<file path="config.mk">
export PLATFORM = ihp-sg13g2
export DESIGN_NAME = simon_playback_sequencer
export DESIGN_NICKNAME = d
export VERILOG_FILES = /design/src/rtl/simon_playback_sequencer.sv
export SDC_FILE = /design/constraint.sdc
export NUM_CORES = 1
export LEC_CHECK = 0
export ABC_CLOCK_PERIOD_IN_PS = 1500
export BUFFER_PORTS_ARGS = -buffer_cell sg13g2_buf_4
export CAP_MARGIN = 20
export CORE_MARGIN = 25
export CORE_UTILIZATION = 30
export DETAILED_ROUTE_END_ITERATION = 12
export SLEW_MARGIN = 25
export SYNTH_ARGS = -nofsm -noshare
export SYNTH_HDL_FRONTEND = slang
export SYNTH_SLANG_ARGS = --single-unit
</file>
<file path="constraint.sdc">
create_clock -name clk -period 1.5 [get_ports clk]
set_input_delay 0 -clock clk [delete_from_list [all_inputs] [get_ports clk]]
set_output_delay 0 -clock clk [all_outputs]
set_load 0.05 [all_outputs]
</file>
<file path="src/rtl/simon_playback_sequencer.sv">
// simon_playback_sequencer
// Plays the stored Simon pattern sequence onto the game LEDs. When it accepts a
// start pulse it fetches each pattern from the pattern memory in order, shows it
// for ON_CYCLES cycles, blanks the LEDs for GAP_CYCLES cycles, and then returns a
// one-cycle done pulse. It owns the memory read address for the whole playback.
//
// Ports:
//   clk, rst     clock and synchronous active-high reset
//   start        begin playback (sampled only in IDLE)
//   abort        cancel playback, back to IDLE; wins over a simultaneous start
//   seq_len      number of patterns to play, latched on an accepted start
//   mem_rdata    memory read data, valid the cycle after mem_ren
//   mem_ren      memory read enable (FETCH only)
//   mem_raddr    memory read address
//   led_pattern  pattern currently shown, 0 when nothing is shown
//   led_valid    high while led_pattern is shown
//   busy         high in every state except IDLE
//   done         one-cycle pulse when playback completes
module simon_playback_sequencer #(
  parameter int unsigned PAT_WIDTH  = 4,
  parameter int unsigned ADDR_WIDTH = 5,
  parameter int unsigned ON_CYCLES  = 4,
  parameter int unsigned GAP_CYCLES = 2,
  parameter int unsigned CNT_WIDTH  = 8
) (
  input  logic                  clk,
  input  logic                  rst,
  input  logic                  start,
  input  logic                  abort,
  input  logic [ADDR_WIDTH:0]   seq_len,
  input  logic [PAT_WIDTH-1:0]  mem_rdata,
  output logic                  mem_ren,
  output logic [ADDR_WIDTH-1:0] mem_raddr,
  output logic [PAT_WIDTH-1:0]  led_pattern,
  output logic                  led_valid,
  output logic                  busy,
  output logic                  done
);

  localparam int unsigned LEN_W   = ADDR_WIDTH + 1;
  localparam int unsigned MAX_LEN = 2 ** ADDR_WIDTH;

  typedef enum logic [2:0] {
    S_IDLE,
    S_FETCH,
    S_LOAD,
    S_SHOW,
    S_GAP,
    S_DONE
  } state_t;

  state_t                state_q, state_d;
  logic [LEN_W-1:0]      idx_q, idx_d;
  logic [LEN_W-1:0]      len_q, len_d;
  logic [CNT_WIDTH-1:0]  cnt_q, cnt_d;
  logic [PAT_WIDTH-1:0]  pat_q, pat_d;

  logic                  mem_ren_d;
  logic [ADDR_WIDTH-1:0] mem_raddr_d;
  logic [PAT_WIDTH-1:0]  led_pattern_d;
  logic                  led_valid_d;
  logic                  busy_d;
  logic                  done_d;

  logic [LEN_W-1:0]      len_clamp_c;

  // Requested length clamped to the memory depth
  assign len_clamp_c = (seq_len > LEN_W'(MAX_LEN)) ? LEN_W'(MAX_LEN) : seq_len;

  // Next-state, datapath and next-output decode
  always_comb begin
    state_d = state_q;
    idx_d   = idx_q;
    len_d   = len_q;
    cnt_d   = cnt_q;
    pat_d   = pat_q;

    unique case (state_q)
      S_IDLE: begin
        if (start && !abort) begin
          len_d   = len_clamp_c;
          idx_d   = '0;
          state_d = (len_clamp_c == '0) ? S_DONE : S_FETCH;
        end
      end
      S_FETCH: state_d = S_LOAD;
      S_LOAD: begin
        pat_d   = mem_rdata;
        cnt_d   = CNT_WIDTH'(ON_CYCLES - 1);
        state_d = S_SHOW;
      end
      S_SHOW: begin
        if (cnt_q == '0) begin
          cnt_d   = CNT_WIDTH'(GAP_CYCLES - 1);
          state_d = S_GAP;
        end else begin
          cnt_d = cnt_q - CNT_WIDTH'(1);
        end
      end
      S_GAP: begin
        if (cnt_q == '0) begin
          if (idx_q == len_q - LEN_W'(1)) begin
            state_d = S_DONE;
          end else begin
            idx_d   = idx_q + LEN_W'(1);
            state_d = S_FETCH;
          end
        end else begin
          cnt_d = cnt_q - CNT_WIDTH'(1);
        end
      end
      S_DONE:  state_d = S_IDLE;
      default: state_d = S_IDLE;
    endcase

    if (abort && (state_q != S_IDLE)) begin
      state_d = S_IDLE;
    end

    // Outputs are decoded from the next state so the registers track the state
    mem_ren_d     = (state_d == S_FETCH);
    mem_raddr_d   = mem_ren_d ? idx_d[ADDR_WIDTH-1:0] : '0;
    led_valid_d   = (state_d == S_SHOW);
    led_pattern_d = led_valid_d ? pat_d : '0;
    busy_d        = (state_d != S_IDLE);
    done_d        = (state_d == S_DONE);
  end

  // State, datapath and output registers
  always_ff @(posedge clk) begin
    if (rst) begin
      state_q     <= S_IDLE;
      idx_q       <= '0;
      len_q       <= '0;
      cnt_q       <= '0;
      pat_q       <= '0;
      mem_ren     <= 1'b0;
      mem_raddr   <= '0;
      led_pattern <= '0;
      led_valid   <= 1'b0;
      busy        <= 1'b0;
      done        <= 1'b0;
    end else begin
      state_q     <= state_d;
      idx_q       <= idx_d;
      len_q       <= len_d;
      cnt_q       <= cnt_d;
      pat_q       <= pat_d;
      mem_ren     <= mem_ren_d;
      mem_raddr   <= mem_raddr_d;
      led_pattern <= led_pattern_d;
      led_valid   <= led_valid_d;
      busy        <= busy_d;
      done        <= done_d;
    end
  end

endmodule
</file>
==> metrics.md, run 1 <==
| Metric | Value |
|---|---|
| Crit-path max FO | `8` |
| Worst-path cell with the longest stage delay | `dfrbpq_1` |
| Starting Density | `31.3%` |
| Final Hold Viols | `0` |
| Tap Count | `0` |
| Top post-synthesis cells by area | `dfrbpq_1 (50%), a21oi_1 (7.0%), nor2b_1 (4.0%)` |
| TritonCTS clock tree | `built` |
| Mapped Area | `3890 µm²` |
| Core area | `12400 µm²` |
| Peak VDD IR | `2340 µV` |
| Die Span Y | `164 µm` |
| Final cell count without fillers | `338` |
| Flop pwr share | `67.3%` |
| Num CTS Buffers | `9` |
| DRC violations left | `0` |
| Clk network pwr share | `20.6%` |
| Die X | `164 µm` |
| IO Count | `27` |
| GR Overflow Total | `0` |
| Post-synth cell types | `32` |
| Nets | `354` |
| Commonest non-fill, non-tap cell in the layout | `tiehi` |
| Final Critical Period | `1.39 ns` |
| Cell taking the most area after synthesis | `dfrbpq_1` |
| Port Buffers | `26` |
| GRT Overall Usage | `4.00%` |
| Htree depth | `3` |
| Slew headroom | `88.3%` |
| Synthesized netlist cell count | `236` |
| Crit Path Class | `reg2reg` |
| Initial antenna violation count | `0` |
| Internal cell power | `1830 µW` |
| DR WL/cell | `21.9 µm` |
| Largest net degree at the start of global routing | `9` |
| Final period util | `93.0%` |
| Total power | `2230 µW` |
| Share of the synthesized area in the top cell type | `50.4%` |
| Critical Path RT | `1.59 ns` |
| Yosys reg bits | `40` |
| Largest stage delay, worst path | `0.22 ns` |
| First-pass GRT wire length | `12000 µm` |
| Worst EP arrival | `1.48 ns` |
| Clock-pin transition on the worst setup and hold timing paths | `0.04 ns` |
| Post-DP HPWL | `5650 µm` |
| Wirelength, routed | `7400 µm` |
| Root Buffer | `buf_4` |
| Cell mode on critical path | `a221oi_1` |
| Max Slew Vio Count | `0` |
| R2r setup slk | `0.11 ns` |
| Logic pwr share | `12.0%` |
| Synth warn | `1` |
| Sink Count | `40` |
| Power Dens Cells | `447 nW/µm²` |
| Inst Count DP | `313` |
| Sequential area share after synthesis | `50.4%` |
| Clock Skew | `0.0125 ns` |
| Max Fclk | `0.717 GHz` |
| Final hold slack | `0.0388 ns` |
| Switching Fraction | `18.1%` |
| Die ar. | `26900 µm²` |
| Least-Margin Pin Slew | `0.294 ns` |
| Final setup fails | `0` |
| Critical path capture point type | `register` |
| Post-route ant nets | `0` |
| Fraction of layout cells with a size suffix above 1 | `16.0%` |
| Syn Area/Cell | `16.5 µm²` |
| Status | `finished clean` |
| Max-Cap Viols | `0` |
| DRT iter0 DRCs | `88` |
| Row count | `29` |
| Via count | `1899` |
| Clock Latency Late Sink | `0.24 ns` |
| CP Cell Sequence | `xor2_1 -> mux2_1 -> a21oi_1 -> a221oi_1 -> buf_2 -> buf_8 -> or3_2 -> a221oi_1` |
| Max-fanout violation count | `0` |
| CTS max path bufs | `2` |
| CP Launch Type | `register` |
| Pleak | `0.481 µW` |
| Via density per instance | `5.62` |
| Hold WC Path Type | `in2reg` |
| Most frequent cells in the layout | `tiehi (40), dfrbpq_1 (38), buf_4 (35), a21oi_1 (30), buf_1 (26)` |
| RD Place Congestion | `0.470` |
| Pre-antenna DRT Iters | `5` |
| # diodes | `0` |
| Layout area overhead | `28.2%` |
| NetSw | `405 µW` |
| Vias in the first global route | `1945` |
-- registers in the layout, indices dropped and copies added, names as in the netlist, 3 cells and up --
name and cells:
led_pattern 4, idx_q 6, mem_raddr 5, state_q 3, len_q 6, cnt_q 8
pat_q 4
-- final timing paths --
kind                         startpoint                 endpoint  cells after the start
setup / recovery  len_q[3]$_SDFFE_PP0P_  mem_raddr[0]$_SDFF_PP0_                      8
hold / removal             mem_rdata[2]      pat_q[2]$_SDFF_PP0_                      3
setup reg to reg  len_q[3]$_SDFFE_PP0P_  mem_raddr[0]$_SDFF_PP0_                      8
hold reg to reg   cnt_q[7]$_SDFFE_PP0P_    cnt_q[7]$_SDFFE_PP0P_                      2
-- worst max-delay path: cells and delay by family, from the launching register on --
| kind | cells | cell delay [ns] |
|---|---|---|
| AO/OA/AOI/OAI | 3 | 0.26 |
| XOR/XNOR | 1 | 0.17 |
| buffers and inverters | 2 | 0.23 |
| flip-flops | 1 | 0.22 |
| multiplexers | 1 | 0.20 |
| AND/OR/NAND/NOR | 1 | 0.18 |
-- power by group through the flow --
stage          logic (µW)  clock network, µW  registers [µW]
3_5_place_dp          245                  0            1520
4_1_cts               259                486            1500
3_3_place_gp          243                  0            1520
6_report              268                461            1500
2_1_floorplan         155                  0            1530
5_1_grt               298                523            1500
-- final cells by class --
type                       count  area (µm²)
clock buffer                   9         131
fill                         811        7430
inverter                      11        59.9
multi-input combinational    175        1800
sequential                    40        1960
tie                           40         290
timing repair buffer          63         738
-- cells in the mapped netlist --
master / number
nor4_1: 2
nand4_1: 2
nand3b_1: 8
and2_1: 5
tiehi: 1
nor3_1: 10
nand3_1: 6
nor3_2: 1
nand2_1: 18
and4_1: 1
buf_2: 3
inv_1: 11
nor4_2: 2
nor2_1: 18
o21ai_1: 14
a21oi_1: 30
or3_2: 5
a221oi_1: 8
a22oi_1: 2
and3_1: 1
buf_4: 2
buf_1: 4
dfrbpq_1: 40
a21o_1: 1
xor2_1: 3
or4_2: 1
xnor2_1: 2
or2_1: 2
mux2_1: 6
nand2b_1: 8
nor2b_1: 17
or4_1: 2
-- through the flow --
stage / area, µm² / TNS, ns / setup WS [ns] / utilization, %
after floorplan: 4170 / 0 / 0.142 / -
after global placement: 4640 / 0 / 0.106 / 37.3
after detailed placement: 4640 / 0 / 0.0779 / 37.3
after CTS: 4900 / 0 / 0.0237 / 39.5
after global routing: 4990 / -0.0210 / -0.0143 / 40.2
final: 4990 / 0 / 0.106 / 40.2
-- per-layer routing --
metal	routed length, µm	track usage [%]	vias to the layer above
Metal2	4240	10.7	824
Metal3	2870	5.88	43
Metal1	-	-	1030
Metal4	281	0	2
Metal5	3	0	-
-- cells by family after synthesis --
kind of cell           after synthesis  synth area share [%]
buffers and inverters               20                  3.73
multiplexers                         6                  2.80
other                                1                 0.187
flip-flops                          40                  50.4
XOR/XNOR                             5                  1.87
AO/OA/AOI/OAI                       55                  14.1
AND/OR/NAND/NOR                    109                  26.9
-- timing repair --
action                     CTS  global route
setup buffers                0             8
setup endpoints to repair    0            10
hold buffers                 8             0
hold endpoints to repair     7             0
gates resized for setup      0             7
Power figures use the tool's default switching activity.
==> run 2: changes to the inputs <==
--- a/config.mk
+++ b/config.mk
@@ -5,12 +5,14 @@
 export SDC_FILE = /design/constraint.sdc
 export NUM_CORES = 1
 export LEC_CHECK = 0
+export ABC_AREA = 1
 export ABC_CLOCK_PERIOD_IN_PS = 1500
 export BUFFER_PORTS_ARGS = -buffer_cell sg13g2_buf_4
 export CAP_MARGIN = 20
 export CORE_MARGIN = 25
 export CORE_UTILIZATION = 30
 export DETAILED_ROUTE_END_ITERATION = 12
+export SETUP_SLACK_MARGIN = 0.15
 export SLEW_MARGIN = 25
 export SYNTH_ARGS = -nofsm -noshare
 export SYNTH_HDL_FRONTEND = slang
==> run 2 against run 1 <==
- setup slack worse by 0.019 ns
- cell area grew 3.1%
- non-clock buffer count increased by 24
- total power is 6.1% higher
- largest power group unchanged
- cell count is 11% higher
- clock skew is 0.0074 ns lower
- critical path depth rose by 7
==> metrics.md, run 2 <==
| Metric | Value |
|---|---|
| Core area | `11600 µm²` |
| Total power | `2370 µW` |
| Sink Count | `40` |
| Root Buffer | `buf_4` |
| Worst EP arrival | `1.52 ns` |
| Inst Count DP | `319` |
| Internal cell power | `1900 µW` |
| Tap Count | `0` |
| Wirelength, routed | `7110 µm` |
| Setup TNS Final | `0 ns` |
| Fraction of layout cells with a size suffix above 1 | `27.7%` |
| CTS max path bufs | `2` |
| Flop pwr share | `63.9%` |
| Mux contribution to synthesized area | `0%` |
| Final setup fails | `0` |
| Clock Latency Late Sink | `0.23 ns` |
| GR Overflow Total | `0` |
| Switching Fraction | `19.7%` |
| Crit-path max FO | `3` |
| Via density per instance | `4.97` |
| RD Place Congestion | `0.475` |
| Max reg flops | `8` |
| Post-DP HPWL | `5010 µm` |
| Die Span Y | `160 µm` |
| Power Dens Cells | `460 nW/µm²` |
| Starting Density | `31.5%` |
| Via count | `1869` |
| Share of the synthesized area in the top cell type | `53.8%` |
| GRT Overall Usage | `3.68%` |
| Top flop regs | `cnt_q: 8 flops, idx_q: 6 flops, len_q: 6 flops` |
| CP endpoint | `cnt_q[7]$_SDFFE_PP0P_` |
| Biggest register | `cnt_q` |
| Reg-to-Reg End | `cnt_q[7]$_SDFFE_PP0P_` |
| Yosys reg bits | `40` |
| Initial antenna violation count | `0` |
| Max Fclk | `0.707 GHz` |
| Peak VDD IR | `6060 µV` |
| Synthesized netlist cell count | `244` |
| Cell taking the most area after synthesis | `dfrbpq_1` |
| Post-route ant nets | `0` |
| DRT iter0 DRCs | `73` |
| Crit Path Class | `reg2reg` |
| Largest net degree at the start of global routing | `9` |
| Max-Cap Viols | `0` |
| Simple-Gate Fraction of Synth Area | `29.2%` |
| Pre-antenna DRT Iters | `4` |
| Post-synthesis compound-gate area fraction | `9.76%` |
| Clock-pin transition on the worst setup and hold timing paths | `0.04 ns` |
| Critical Path RT | `1.61 ns` |
| Max-fanout violation count | `0` |
| Count leader, synth | `nand2_1` |
| Max Slew Vio Count | `0` |
| DR WL/cell | `18.9 µm` |
| Metal4 wire length | `312 µm` |
| Clk network pwr share | `19.2%` |
| Hold WC Path Type | `in2reg` |
| RSZ-0062 raised after global routing | `yes` |
| Vias in the first global route | `1838` |
| FF-to-FF path depth | `15` |
| Final Critical Period | `1.41 ns` |
| Final Hold Viols | `0` |
| FF/Latch Area | `1970 µm²` |
| Metal2 wire length | `4230 µm` |
| # diodes | `0` |
| Post-synthesis xor/xnor area fraction | `1.99%` |
| Row count | `28` |
| Commonest register cell after synthesis | `dfrbpq_1` |
| Sequential area share after synthesis | `53.8%` |
| CP Launch Type | `register` |
| Num CTS Buffers | `9` |
| Most frequent cells in the layout | `buf_1 (47), tiehi (40), dfrbpq_1 (35), buf_4 (35)` |
| R2r setup slk | `0.09 ns` |
| Metal3 Wirelength | `2570 µm` |
| Critical path capture point type | `register` |
| TritonCTS clock tree | `built` |
| IO Count | `27` |
| DRC violations left | `0` |
| First-pass GRT wire length | `10600 µm` |
| Startpoint of the worst-slack reg-to-reg timing path | `cnt_q[0]$_SDFFE_PP0P_` |
| Final hold slack | `0.0271 ns` |
| Logic pwr share | `16.9%` |
| Mapped Area | `3640 µm²` |
| Commonest non-fill, non-tap cell in the layout | `buf_1` |
| Status | `finished clean` |
| Post-synth cell types | `22` |
| Highest Signal Layer | `Metal4` |
| Least-Margin Pin Slew | `0.234 ns` |
| Multi-input gate area | `1650 µm²` |
| Clock Skew | `0.00510 ns` |
| Syn Area/Cell | `14.9 µm²` |
| Port Buffers | `26` |
| Final period util | `94.2%` |
| Layout area overhead | `41.0%` |
| Nets | `392` |
| Slew headroom | `90.7%` |
| NetSw | `467 µW` |
| Pleak | `0.425 µW` |
| Htree depth | `3` |
| Final cell count without fillers | `376` |
| # fillers | `722` |
| Crit path from | `cnt_q[0]$_SDFFE_PP0P_` |
| Top cells by count, synth | `nand2_1 (41), dfrbpq_1 (40), nor2_1 (36)` |
| Synth warn | `1` |
| Largest family of logic cells by synthesized area | `simple AND/OR/NAND/NOR gates` |
| Top post-synthesis cells by area | `dfrbpq_1 (54%), nand2_1 (8.2%), nor2_1 (7.2%)` |
| Die ar. | `25700 µm²` |
| Die X | `160 µm` |
==> run 2: changes by cell type after synthesis, sizes merged, moves of 9 or more <==
cell	before	now
nor2	18	41
nand3	6	15
nand2	18	45
nor2b	17	4
a21oi	30	20
inv	11	29
==> run 2: worst max-delay path, cell delays in order (launching register included) <==
cell      delay, ns
dfrbpq_2       0.19
nor2_2         0.06
nand4_1        0.13
nor2_2         0.10
nand2b_2       0.09
buf_1          0.08
buf_1          0.07
buf_1          0.06
buf_1          0.07
buf_1          0.07
buf_1          0.07
buf_2          0.07
buf_1          0.07
buf_1          0.07
a21oi_2        0.06
nor3_2         0.04
==> run 2: power groups by stage <==
| stage | clock network [µW] | logic, µW | registers [µW] |
|---|---|---|---|
| 3_3_place_gp | 0 | 252 | 1530 |
| 4_1_cts | 482 | 342 | 1510 |
| 2_1_floorplan | 0 | 155 | 1540 |
| 6_report | 454 | 400 | 1510 |
| 3_5_place_dp | 0 | 255 | 1530 |
| 5_1_grt | 513 | 439 | 1510 |
==> run 2: routing by layer <==
layer	track usage (%)	up-vias
Metal5	0	-
Metal2	10.0	771
Metal1	-	1051
Metal3	5.22	47
Metal4	0.0523	0
==> run 2: cell type report <==
type	count	share of cell area, %
Clock buffer	9	2.54
Timing Repair Buffer	87	17.9
Inverter	29	3.53
Multi-Input combinational cell	171	32.1
Tie cell	40	5.65
Sequential cell	40	38.3
==> run 2: cell families (layout without fill, tap and decap cells) <==
group | Yosys count | count (layout)
and+or+nand+nor | 128 | 128
other | 1 | 40
AOI/OAI and AO/OA | 38 | 38
xor gates and xnor gates | 5 | 5
DFF | 40 | 40
buffers and inverters | 32 | 125
==> run 2: timing repair <==
item	4_1_cts	5_1_grt
pin swaps	9	22
resized for setup	7	51
hold buffers	6	0
endpoints found under the hold margin	6	0
setup buffers	26	16
setup endpoints to repair	26	27
==> run 2: through the flow <==
step	utilization (%)	worst slack, ns	area [µm²]
after floorplan	-	0.216	3930
after global placement	37.8	0.00959	4380
after detailed placement	37.8	-0.00905	4380
after CTS	41.7	0.122	4830
after global routing	44.4	-0.0116	5140
final	44.4	0.0863	5140
==> run 2: how the worst min path moves through the flow <==
stage                            start                   endpoint  slack, ns  depth (start not counted)
final                     mem_rdata[1]        pat_q[1]$_SDFF_PP0_       0.03                          4
after global routing      mem_rdata[1]  led_pattern[1]$_SDFF_PP0_       0.01                          4
after CTS                 mem_rdata[1]        pat_q[1]$_SDFF_PP0_       0.01                          4
after detailed placement    seq_len[0]      len_q[0]$_SDFFE_PP0P_       0.20                          3
after global placement      seq_len[4]      len_q[4]$_SDFFE_PP0P_       0.20                          3
after floorplan                    rst      len_q[5]$_SDFFE_PP0P_       0.06                          1
